**config.mk**
```make
export PLATFORM = asap7
export DESIGN_NAME = count_n_ud_flat
export DESIGN_NICKNAME = d
export VERILOG_FILES = /design/src/rtl/count_n_ud_if.sv /design/src/rtl/count_n_ud.sv /design/src/flat_wrapper.sv
export SDC_FILE = /design/constraint.sdc
export NUM_CORES = 1
export LEC_CHECK = 0
export BUFFER_PORTS_ARGS = -buffer_cell BUFx2_ASAP7_75t_R
export CAP_MARGIN = 5
export CORE_UTILIZATION = 55
export CORNER = BC
export CTS_CLUSTER_SIZE = 25
export DETAILED_ROUTE_END_ITERATION = 6
export GPL_TIMING_DRIVEN = 0
export PLACE_DENSITY = 0.77
export SYNTH_ARGS = -nofsm -noshare
export SYNTH_HDL_FRONTEND = slang
export SYNTH_SLANG_ARGS = --single-unit
export TNS_END_PERCENT = 20
```
**constraint.sdc**
```tcl
# times in ps, capacitances in fF
create_clock -name clk -period 650 [get_ports clk]
set_clock_uncertainty 5 [all_clocks]
set_input_delay 65 -clock clk [delete_from_list [all_inputs] [get_ports clk]]
set_output_delay 65 -clock clk [all_outputs]
set_load 10 [all_outputs]
```
**src/rtl/count_n_ud_if.sv**
```systemverilog
// Control and status bundle of the count_n_ud up/down counter.
// The master drives the controls; the counter (slave) returns count, TC and WRAP.
interface count_n_ud_if #(
  parameter int WIDTH = 8
);
  logic             EN;
  logic             load;
  logic             up;
  logic             sat;
  logic [WIDTH-1:0] MAX;
  logic [WIDTH-1:0] CNT_In;
  logic [WIDTH-1:0] CNT;
  logic             TC;
  logic             WRAP;

  modport master (
    output EN, load, up, sat, MAX, CNT_In,
    input  CNT, TC, WRAP
  );

  modport slave (
    input  EN, load, up, sat, MAX, CNT_In,
    output CNT, TC, WRAP
  );
endinterface

```
**src/rtl/count_n_ud.sv**
```systemverilog
// WIDTH-bit up/down counter with programmable inclusive bound MAX,
// wrap/saturate mode, combinational terminal count and registered wrap pulse.
module count_n_ud #(
  parameter int WIDTH = 8
) (
  input  logic        clk,
  input  logic        res,
  count_n_ud_if.slave bus
);

  localparam logic [WIDTH-1:0] ZERO = {WIDTH{1'b0}};
  localparam logic [WIDTH-1:0] ONE  = {{(WIDTH-1){1'b0}}, 1'b1};

  logic [WIDTH-1:0] r_cnt;
  logic             r_wrap;
  logic [WIDTH-1:0] w_cnt_nxt;
  logic             w_wrap_nxt;
  logic             w_at_top;
  logic             w_at_zero;

  // A count above MAX (MAX lowered at run time) is treated as at the top bound.
  assign w_at_top  = (r_cnt >= bus.MAX);
  assign w_at_zero = (r_cnt == ZERO);

  // Next-state selection: load, then hold, then the directed step.
  always_comb begin
    w_cnt_nxt  = r_cnt;
    w_wrap_nxt = 1'b0;
    if (bus.load) begin
      w_cnt_nxt = (bus.CNT_In > bus.MAX) ? bus.MAX : bus.CNT_In;
    end else if (!bus.EN) begin
      w_cnt_nxt = r_cnt;
    end else if (bus.up) begin
      if (!w_at_top) begin
        w_cnt_nxt = r_cnt + ONE;
      end else if (bus.sat) begin
        w_cnt_nxt = bus.MAX;
      end else begin
        w_cnt_nxt  = ZERO;
        w_wrap_nxt = 1'b1;
      end
    end else begin
      if (r_cnt > bus.MAX) begin
        w_cnt_nxt = bus.MAX;
      end else if (!w_at_zero) begin
        w_cnt_nxt = r_cnt - ONE;
      end else if (bus.sat) begin
        w_cnt_nxt = ZERO;
      end else begin
        w_cnt_nxt  = bus.MAX;
        w_wrap_nxt = 1'b1;
      end
    end
  end

  // Count and wrap-pulse registers with asynchronous clear.
  always_ff @(posedge clk or negedge res) begin
    if (!res) begin
      r_cnt  <= ZERO;
      r_wrap <= 1'b0;
    end else begin
      r_cnt  <= w_cnt_nxt;
      r_wrap <= w_wrap_nxt;
    end
  end

  assign bus.CNT  = r_cnt;
  assign bus.WRAP = r_wrap;
  assign bus.TC   = bus.EN & ~bus.load & ((bus.up & w_at_top) | (~bus.up & w_at_zero));

endmodule

```
**src/flat_wrapper.sv**
```systemverilog
// flat-port wrapper written by rule: the top's interface ports become plain ports
module count_n_ud_flat 
#(
  parameter int WIDTH = 8
)
  (clk, res, bus_EN, bus_load, bus_up, bus_sat, bus_MAX, bus_CNT_In, bus_CNT, bus_TC, bus_WRAP);
  count_n_ud_if #(.WIDTH(WIDTH)) bus_i ();
  input  logic clk;
  input  logic res;
  input wire logic [$bits(bus_i.EN)-1:0] bus_EN;
  input wire logic [$bits(bus_i.load)-1:0] bus_load;
  input wire logic [$bits(bus_i.up)-1:0] bus_up;
  input wire logic [$bits(bus_i.sat)-1:0] bus_sat;
  input wire logic [$bits(bus_i.MAX)-1:0] bus_MAX;
  input wire logic [$bits(bus_i.CNT_In)-1:0] bus_CNT_In;
  output wire logic [$bits(bus_i.CNT)-1:0] bus_CNT;
  output wire logic [$bits(bus_i.TC)-1:0] bus_TC;
  output wire logic [$bits(bus_i.WRAP)-1:0] bus_WRAP;
  assign bus_i.EN = bus_EN;
  assign bus_i.load = bus_load;
  assign bus_i.up = bus_up;
  assign bus_i.sat = bus_sat;
  assign bus_i.MAX = bus_MAX;
  assign bus_i.CNT_In = bus_CNT_In;
  assign bus_CNT = bus_i.CNT;
  assign bus_TC = bus_i.TC;
  assign bus_WRAP = bus_i.WRAP;
  count_n_ud #(.WIDTH(WIDTH)) u_core (.clk(clk), .res(res), .bus(bus_i));
endmodule
```
==> results.sh, run 1 <==
export IMPL_fmax_mhz=3120
export IMPL_die_x_um=8.94
export IMPL_final_cell_mix="36 x BUFx2, 26 x INVx1, 19 x AO21x1"
export IMPL_area_delta_synth_final_pct=14.0
export IMPL_hpwlAfterDp_um=453
export IMPL_path_buf_inv=3
export IMPL_period_needed_ps=321
export IMPL_cts_tree="done"
export IMPL_syn_avg_cell_area_sq_um=0.116
export IMPL_status="finished clean"
export IMPL_peakVddDrop_uv=838
export IMPL_die_h_um=8.94
export IMPL_core_sq_um=46.7
export IMPL_io_buffers=22
export IMPL_pre_cts_slack_ps=341
export IMPL_viasPerCell=6.70
export IMPL_tightest_slew_ps=57.4
export IMPL_ff2ff_setup_slack_ps=391
export IMPL_rows=25
export IMPL_nNetsFinal=285
export IMPL_critPathArrivalTime_ps=251
export IMPL_wl_um=536
export IMPL_vias=2089
export IMPL_hp_class="in2async"
export IMPL_cp_depth=8
export IMPL_critPathMaxFanout=10
export IMPL_worstSkewPairLatency_ps=29
export IMPL_setup_viol=0
export IMPL_synth_ff_type="DFFASRHQNx1"
export IMPL_worst_r2r_path_depth=9
export IMPL_die_area_sq_um=80.0
export IMPL_post_cts_resized=0
export IMPL_cts_root_buffer="BUFx2"
export IMPL_grt_usage_pct=8.75
export IMPL_ys_ff_latch=9
export IMPL_crit_required_ps=580
export IMPL_clockBufferDepth=2
export IMPL_drtAntennaViolNets=0
export IMPL_ios=32
export IMPL_crit_chain="BUFx6f -> XOR2x1 -> AND5x2 -> AOI211x1 -> BUFx3 -> AO21x1 -> AOI21x1 -> BUFx2"
export IMPL_yosysWarnings=1
export IMPL_post_route_period_util_pct=49.3
export IMPL_cts_buffers=3
export IMPL_critPathTopFamily="buffers and inverters"
export IMPL_clkSlewWorstSetupHoldPaths_ps=12
export IMPL_rsz0062_at_grt="no"
export IMPL_synth_cell_types=38
export IMPL_critPathKind="reg2out"
export IMPL_drt_iter0_markers=35
export IMPL_total_power_w=0.000155
export IMPL_final_setup_tns_ps=0
export IMPL_p_leak_nw=18.2
export IMPL_cts_setup_buffers=0
export IMPL_timing_hold_violations_final=0
export IMPL_powerDensity_mw_per_mm2=5140
export IMPL_n_antenna_cell=0
export IMPL_mostFrequentLayoutCell="BUFx2"
export IMPL_htreeDepth=1
export IMPL_hold_buffers=0
export IMPL_clkSinkCount=9
export IMPL_synth_area_sq_um=26.5
export IMPL_max_cap_violations=0
export IMPL_grt_pass1_wl_um=887
export IMPL_gp_congestion=0.499
export IMPL_first_pass_iters=3
export IMPL_worst_path_largest_cell_delay_ps=42
export IMPL_grt_max_degree=11
export IMPL_start_util_pct=56.8
export IMPL_drc=0
export IMPL_relSlewSlack_pct=82.1
export IMPL_crit_path_top_delay_cell="DFFASRHQNx1"
export IMPL_hold_worst_slack_ps=28.2
export IMPL_first_global_vias=1980
export IMPL_gr_total_overflow=0
export IMPL_post_drt_wl_per_cell_um=1.72
export IMPL_startpoint_type="register"
export IMPL_report_final_slew_viol_count=0
export IMPL_async_reset_ff_share_pct=100
export IMPL_drive_above_1_share_pct=44.3
export IMPL_end_kind="primary output"
export IMPL_final_setup_worst_slack_ps=329
export IMPL_synth_cells=228
export IMPL_seq_area_frac_synth_pct=12.9
worst paths after layout:
check,start,to
min in group clk,bus_load,u_core.bus.CNT[0]$_DFFE_PN0P_
min,res,u_core.bus.CNT[2]$_DFFE_PN0P_
max,u_core.bus.CNT[4]$_DFFE_PN0P_,bus_TC
max in group asynchronous,res,u_core.bus.CNT[5]$_DFFE_PN0P_
min reg2reg,u_core.bus.CNT[4]$_DFFE_PN0P_,u_core.bus.CNT[4]$_DFFE_PN0P_
max reg2reg,u_core.bus.CNT[6]$_DFFE_PN0P_,u_core.bus.CNT[4]$_DFFE_PN0P_
area by class of cell:
class	instances	area [sq um]
Clock buffer	4	0.292
Tap cell	50	1.46
Timing Repair Buffer	22	1.60
Tie cell	9	0.394
Inverter	26	1.14
Fill cell	289	16.4
Sequential cell	9	3.41
Multi-Input combinational cell	171	19.8
Buffer	21	2.07
Yosys cell counts, types with 5 or more instances:
cell / instances / area [sq um]
AND2x2: 14 / 1.22
AND3x1: 11 / 0.962
AND4x1: 5 / 0.510
AO211x2: 6 / 1.40
AO21x1: 19 / 1.66
AOI211x1: 5 / 0.875
BUFx2: 10 / 0.729
BUFx6f: 6 / 0.875
DFFASRHQNx1: 9 / 3.41
INVx1: 26 / 1.14
NAND2x1: 13 / 1.14
NOR2x1: 8 / 0.700
OA211x2: 10 / 1.17
OA21x2: 12 / 1.22
OR3x1: 16 / 1.40
XNOR2x2: 11 / 1.76
XOR2x2: 5 / 0.802
kinds of logic after synthesis:
logic type	synth area share, %
simple gates	29.2
fa+ha+maj	1.98
buf+inv	12.1
other cells	0.165
xor+xnor	12.3
compound gates	31.4
flops	12.9
per-layer routing:
metal  wire length (um)  global-route usage, %  part of all wire (%)  up-vias
M2                  188                   18.8                    35     1113
M1                    -                      -                     -      842
M6                    0                      0                     0        0
M5                   13                   2.25                   2.4        0
M4                   57                   2.20                    11       15
M3                  277                   18.9                    52      119
M7                    0                      0                     0        -
where the power goes:
part	switching, W	internal [W]	total, W
Combinational	0.0000619	0.0000549	0.000117
Sequential	0.00000219	0.0000211	0.0000232
Clock	0.00000707	0.00000813	0.0000152
registers in the layout (all words and copies together), names as in the netlist:
name	count
u_core.bus.WRAP	1
u_core.bus.CNT	8
metrics by stage:
stage / instance area, sq um / cells / util [%]
2_1_floorplan: 26.9 / 236 / -
3_3_place_gp: 29.9 / 308 / 64.1
3_5_place_dp: 29.9 / 308 / 64.1
4_1_cts: 30.2 / 312 / 64.8
5_1_grt: 30.2 / 312 / 64.8
6_report: 30.2 / 312 / 64.8
Power figures use the tool's default switching activity.
==> inputs of run 2 (changes only) <==
Settings changed: ABC_AREA from default to 1, PLACE_DENSITY 0.77 to 0.76.
Clock period 650 ps to 296 ps, I/O delays scaled along.
==> run 2 against run 1 <==
Critical endpoint unchanged. Die area is 18% higher. Wire length is 20% higher. Utilization is 0.99 points lower. Area after synthesis is 24% higher. Combinational power grew to 2.8 times the previous value. Critical path depth is 2 higher. Sequential share of layout area is 2.1 points lower. Final cell count is 26% higher. Total power grew to 2.7 times the previous value. Synthesized cell count is 32% higher. Hold slack worse by 24 ps.
==> results.sh, run 2 <==
export IMPL_status="finished clean"
export IMPL_ys_ff_latch=9
export IMPL_viasPerCell=6.21
export IMPL_grt_max_degree=11
export IMPL_final_setup_tns_ps=0
export IMPL_synth_cell_types=30
export IMPL_crit_required_ps=261
export IMPL_wl_m2_um=240
export IMPL_gp_congestion=0.521
export IMPL_grt_usage_pct=8.68
export IMPL_powerDensity_mw_per_mm2=11200
export IMPL_startpoint_type="register"
export IMPL_n_antenna_cell=0
export IMPL_end_kind="primary output"
export IMPL_critPathMaxFanout=10
export IMPL_post_cts_resized=0
export IMPL_regArea_sq_um=3.41
export IMPL_cts_tree="done"
export IMPL_hp_class="in2async"
export IMPL_dr_wl_m4_um=53
export IMPL_start_util_pct=56.5
export IMPL_hpwlAfterDp_um=546
export IMPL_tightest_slew_ps=72.9
export IMPL_grt_pass1_wl_um=1060
export IMPL_largest_register_ffs=8
export IMPL_syn_avg_cell_area_sq_um=0.109
export IMPL_drt_iter0_markers=14
export IMPL_multiInputGateArea_sq_um=25.4
export IMPL_setup_viol=0
export IMPL_fillCellCount=361
export IMPL_first_pass_iters=2
export IMPL_synthTopCellsByArea="NOR2x1 13%, OAI21x1 12%, AOI21x1 11%, DFFASRHQNx1 10%, NAND2x1 8.0%"
export IMPL_async_reset_ff_share_pct=100
export IMPL_fmax_mhz=3490
export IMPL_area_delta_synth_final_pct=12.8
export IMPL_clockBufferDepth=2
export IMPL_finalCoreUtilization_pct=63.8
export IMPL_gr_total_overflow=0
export IMPL_io_buffers=24
export IMPL_yosysWarnings=1
export IMPL_wl_um=642
export IMPL_die_area_sq_um=94.5
export IMPL_first_global_vias=2347
export IMPL_yosys_top_cells_count="49 x NOR2x1, 40 x INVx1, 33 x OAI21x1, 30 x AOI21x1, 30 x NAND2x1"
export IMPL_cts_root_buffer="BUFx2"
export IMPL_post_drt_wl_per_cell_um=1.63
export IMPL_rows=28
export IMPL_finalNonFillerCells=394
export IMPL_final_cell_mix="49 x NOR2x1, 40 x INVx1, 33 x OAI21x1"
export IMPL_drtAntennaViolNets=0
export IMPL_cts_buffers=3
export IMPL_timing_hold_violations_final=0
export IMPL_dpl_cell_count=388
export IMPL_p_leak_nw=21.6
export IMPL_die_x_um=9.72
export IMPL_ios=32
export IMPL_report_final_slew_viol_count=0
export IMPL_seq_area_frac_synth_pct=10.4
export IMPL_post_route_period_util_pct=96.8
export IMPL_synth_top_area_share_pct=13.1
export IMPL_period_needed_ps=286
export IMPL_clkSinkCount=9
export IMPL_drc=0
export IMPL_critPathArrivalTime_ps=252
export IMPL_synth_area_sq_um=32.8
export IMPL_worstSkewPairLatency_ps=30
export IMPL_clkSlewWorstSetupHoldPaths_ps=16
export IMPL_yosysTopAreaCell="NOR2x1"
export IMPL_critPathKind="reg2out"
export IMPL_drive_above_1_share_pct=29.6
export IMPL_wl_m3_um=330
export IMPL_die_h_um=9.72
export IMPL_synthMostInstantiatedCell="NOR2x1"
export IMPL_synth_ff_type="DFFASRHQNx1"
export IMPL_htreeDepth=1
export IMPL_max_cap_violations=0
export IMPL_vias=2447
export IMPL_peakVddDrop_uv=1670
export IMPL_synth_cells=300
export IMPL_rsz0062_at_grt="no"
export IMPL_core_sq_um=58.0
export IMPL_total_power_w=0.000414
export IMPL_relSlewSlack_pct=77.2
export IMPL_nNetsFinal=361
export IMPL_mostFrequentLayoutCell="NOR2x1"
export IMPL_hold_worst_slack_ps=3.98
-- run 2: cell count changes after synthesis, moves of 8 or more --
cell     change
AOI21x1     +26
BUFx2        -8
INVx1       +14
NAND2x1     +17
NOR2x1      +41
OA211x2     -10
OA21x2       -9
OAI21x1     +29
OR3x1       -15
-- run 2: layout make-up --
class                   count  area share [%]
plain buffers              17            5.21
well taps                  56            4.42
tie cells                   9            1.07
repair buffers             26            5.17
inverters                  44            5.48
multi-input cells         229            68.6
clock buffers               4           0.789
flip-flops and latches      9            9.23
-- run 2: worst max-delay path, cell delays in order (launching register included) --
cell and delay, ps:
DFFASRHQNx1 52, NAND2x1 22, INVx1 10, NOR2x1 9
NAND2x1 8, NOR2x1 12, AOI21x1 17, BUFx3 27
NAND2x1 19, AND2x2 18, BUFx2 25
-- run 2: metrics by stage --
| stage | worst slack, ps | area, sq um |
|---|---|---|
| 2_1_floorplan | 58.6 | 33.1 |
| 3_3_place_gp | 34.3 | 36.5 |
| 3_5_place_dp | 32.1 | 36.5 |
| 4_1_cts | 8.40 | 37.0 |
| 5_1_grt | 1.13 | 37.0 |
| 6_report | 9.58 | 37.0 |
-- run 2: layer usage --
metal | part of all wire, % | GRT usage, % | vias to the layer above
M7 | 0 | 0 | -
M6 | 0 | 0 | 0
M5 | 2.6 | 2.51 | 0
M3 | 51 | 18.6 | 95
M1 | - | - | 1001
M4 | 8.3 | 1.56 | 16
M2 | 37 | 18.9 | 1335
-- run 2: path summary, 6_finish.rpt --
check	to	slack, ps	depth (start not counted)	from
max	bus_TC	10	10	u_core.bus.CNT[5]$_DFFE_PN0P_
min	u_core.bus.CNT[4]$_DFFE_PN0P_	4	2	res
max reg2reg	u_core.bus.CNT[6]$_DFFE_PN0P_	67	10	u_core.bus.CNT[4]$_DFFE_PN0P_
min reg2reg	u_core.bus.CNT[0]$_DFFE_PN0P_	71	5	u_core.bus.CNT[0]$_DFFE_PN0P_
max in group asynchronous	u_core.bus.CNT[6]$_DFFE_PN0P_	270	2	res
min in group clk	u_core.bus.CNT[7]$_DFFE_PN0P_	22	4	bus_MAX[7]
-- run 2: report_power, final --
| part | internal (W) | switching, W |
|---|---|---|
| sequential | 0.0000461 | 0.00000396 |
| combinational | 0.000125 | 0.000203 |
| clock | 0.0000179 | 0.0000182 |
-- run 2: cells by family (layout without fill, tap and decap cells) --
group | count (synthesis) | in the layout | share of synthesized area (%)
and+or+nand+nor | 123 | 123 | 37.7
AOI/OAI and AO/OA | 83 | 83 | 28.4
DFF | 9 | 9 | 10.4
other | 1 | 9 | 0.133
adders and majority gates | 2 | 2 | 0.801
xor gates and xnor gates | 21 | 21 | 10.5
buffers and inverters | 61 | 91 | 12.1
-- run 2: timing repair --
item / 4_1_cts / 5_1_grt
setup buffers: 1 / 0
hold endpoints to repair: 9 / 0
pin swaps: 0 / 1
hold buffers: 1 / 0
endpoints found under the setup margin: 1 / 1
gates cloned: 0 / 0
==> inputs of run 3 (changes only) <==
Settings changed: GPL_TIMING_DRIVEN 0 to default.
==> run 3 against run 2 <==
Non-clock buffer count is 5 lower. Hold slack better by 0.86 ps. Final cell count is 1.3% lower. Count of clock-buffer cells in the layout stayed put. Flip-flop and latch count stayed put. Worst setup slack better by 2.1 ps. Global-route usage is 0.15 points lower. Wire length is 4.0% lower. Register-to-register slack worse by 4 ps. Design area is 2.6% lower. Critical endpoint unchanged. Largest cell class unchanged.
==> results.sh, run 3 (synthesis results as in run 2) <==
export IMPL_wl_m2_um=226
export IMPL_final_setup_worst_slack_ps=11.7
export IMPL_largest_register_ffs=8
export IMPL_critPathArrivalTime_ps=250
export IMPL_powerDensity_mw_per_mm2=11200
export IMPL_htreeDepth=1
export IMPL_finalNonFillerCells=389
export IMPL_cts_root_buffer="BUFx2"
export IMPL_critPathKind="reg2out"
export IMPL_mostFrequentLayoutCell="NOR2x1"
export IMPL_nNetsFinal=356
export IMPL_report_final_slew_viol_count=0
export IMPL_clockBufferDepth=2
export IMPL_die_h_um=9.72
export IMPL_wl_m3_um=319
export IMPL_grt_max_degree=15
export IMPL_tightest_slew_ps=77.2
export IMPL_drive_above_1_share_pct=28.5
export IMPL_ios=32
export IMPL_hp_class="in2async"
export IMPL_gr_total_overflow=0
export IMPL_final_setup_tns_ps=0
export IMPL_critPathMaxFanout=6
export IMPL_post_route_period_util_pct=96.0
export IMPL_drt_iter0_markers=16
export IMPL_total_power_w=0.000402
export IMPL_area_delta_synth_final_pct=9.79
export IMPL_drc=0
export IMPL_crit_required_ps=261
export IMPL_vias=2417
export IMPL_peakVddDrop_uv=2030
export IMPL_fmax_mhz=3520
export IMPL_status="finished clean"
export IMPL_dpl_cell_count=384
export IMPL_relSlewSlack_pct=75.9
export IMPL_n_antenna_cell=0
export IMPL_grt_pass1_wl_um=1070
export IMPL_finalCoreUtilization_pct=62.1
export IMPL_cts_buffers=3
export IMPL_critPathTopFamily="simple AND/OR/NAND/NOR gates"
export IMPL_ff2ff_setup_slack_ps=63
export IMPL_hpwlAfterDp_um=552
export IMPL_first_global_vias=2319
export IMPL_viasPerCell=6.21
export IMPL_grt_usage_pct=8.53
export IMPL_final_cell_mix="49 x NOR2x1, 40 x INVx1, 36 x BUFx2"
export IMPL_worstSkewPairLatency_ps=29
export IMPL_r2r_end="u_core.bus.CNT[2]$_DFFE_PN0P_"
export IMPL_rsz0062_at_grt="no"
export IMPL_post_cts_resized=0
export IMPL_p_leak_nw=20.6
export IMPL_clkSinkCount=9
export IMPL_worstReg2RegStart="u_core.bus.CNT[5]$_DFFE_PN0P_"
export IMPL_cts_tree="done"
export IMPL_drtAntennaViolNets=0
export IMPL_timing_hold_violations_final=0
export IMPL_fillCellCount=357
export IMPL_post_drt_wl_per_cell_um=1.58
export IMPL_period_needed_ps=284
export IMPL_clkSlewWorstSetupHoldPaths_ps=14
export IMPL_crit_chain="NAND3x1 -> NOR3x1 -> NAND3x2 -> INVx1 -> OA21x2 -> AND2x2 -> BUFx2"
export IMPL_worst_r2r_path_depth=10
export IMPL_pre_cts_slack_ps=45.8
export IMPL_start_util_pct=56.5
export IMPL_first_pass_iters=4
export IMPL_die_area_sq_um=94.5
export IMPL_die_x_um=9.72
export IMPL_setup_viol=0
export IMPL_worst_path_largest_cell_delay_ps=60
export IMPL_wl_um=616
export IMPL_dr_wl_m4_um=57
export IMPL_hold_buffers=1
export IMPL_path_buf_inv=2
export IMPL_cts_setup_buffers=0
export IMPL_max_cap_violations=0
export IMPL_rows=28
export IMPL_crit_path_top_delay_cell="DFFASRHQNx1"
export IMPL_end_kind="primary output"
export IMPL_gp_congestion=0.531
export IMPL_io_buffers=31
export IMPL_core_sq_um=58.0
export IMPL_startpoint_type="register"
[run 3: changes by cell type in the layout (fill, tap and decap cells not counted)]
cell | previous run | this run
BUFx4f | 4 | 0
BUFx6f | 6 | 0
BUFx2 | 31 | 36
[run 3: final cells by class]
type	instances	area, sq um	share of cell area, %
sequential	9	3.41	9.48
inverter	44	2.03	5.63
multi-input combinational	229	25.4	70.5
tap	56	1.63	4.54
clock buffer	4	0.292	0.810
timing repair buffer	38	2.86	7.94
tie	9	0.394	1.09
[run 3: power by group]
group,total (W),leakage [nW],switching (W),internal (W)
clock,0.0000359,0.174,0.0000180,0.0000179
combinational,0.000307,19.4,0.000191,0.000116
sequential,0.0000594,1.03,0.0000132,0.0000462
total,0.000402,20.6,0.000222,0.000180
[run 3: how the worst max path moves through the flow]
stage / depth (start not counted) / slack [ps] / from / to
2_1_floorplan: 6 / 59 / u_core.bus.CNT[5]$_DFFE_PN0P_ / bus_TC
3_3_place_gp: 7 / 49 / u_core.bus.CNT[0]$_DFFE_PN0P_ / bus_TC
3_5_place_dp: 7 / 46 / u_core.bus.CNT[0]$_DFFE_PN0P_ / bus_TC
4_1_cts: 7 / 12 / u_core.bus.CNT[0]$_DFFE_PN0P_ / bus_TC
6_report: 7 / 12 / u_core.bus.CNT[0]$_DFFE_PN0P_ / bus_TC
5_1_grt: 7 / 2 / u_core.bus.CNT[0]$_DFFE_PN0P_ / bus_TC
[run 3: metrics by stage]
stage	hold slack [ps]	instance area, sq um
detailed placement	29.1	35.6
floorplan	7.70	33.1
finish	4.85	36.0
global placement	29.4	35.6
CTS	5.65	36.0
global route	5.53	36.0
[run 3: per-layer routing]
metal,up-vias,global-route usage (%),share of wire [%]
M1,994,-,-
M3,124,18.2,52
M2,1284,19.5,37
M5,0,1.93,2.1
M6,0,0,0
M7,-,0,0
M4,15,1.10,9.3
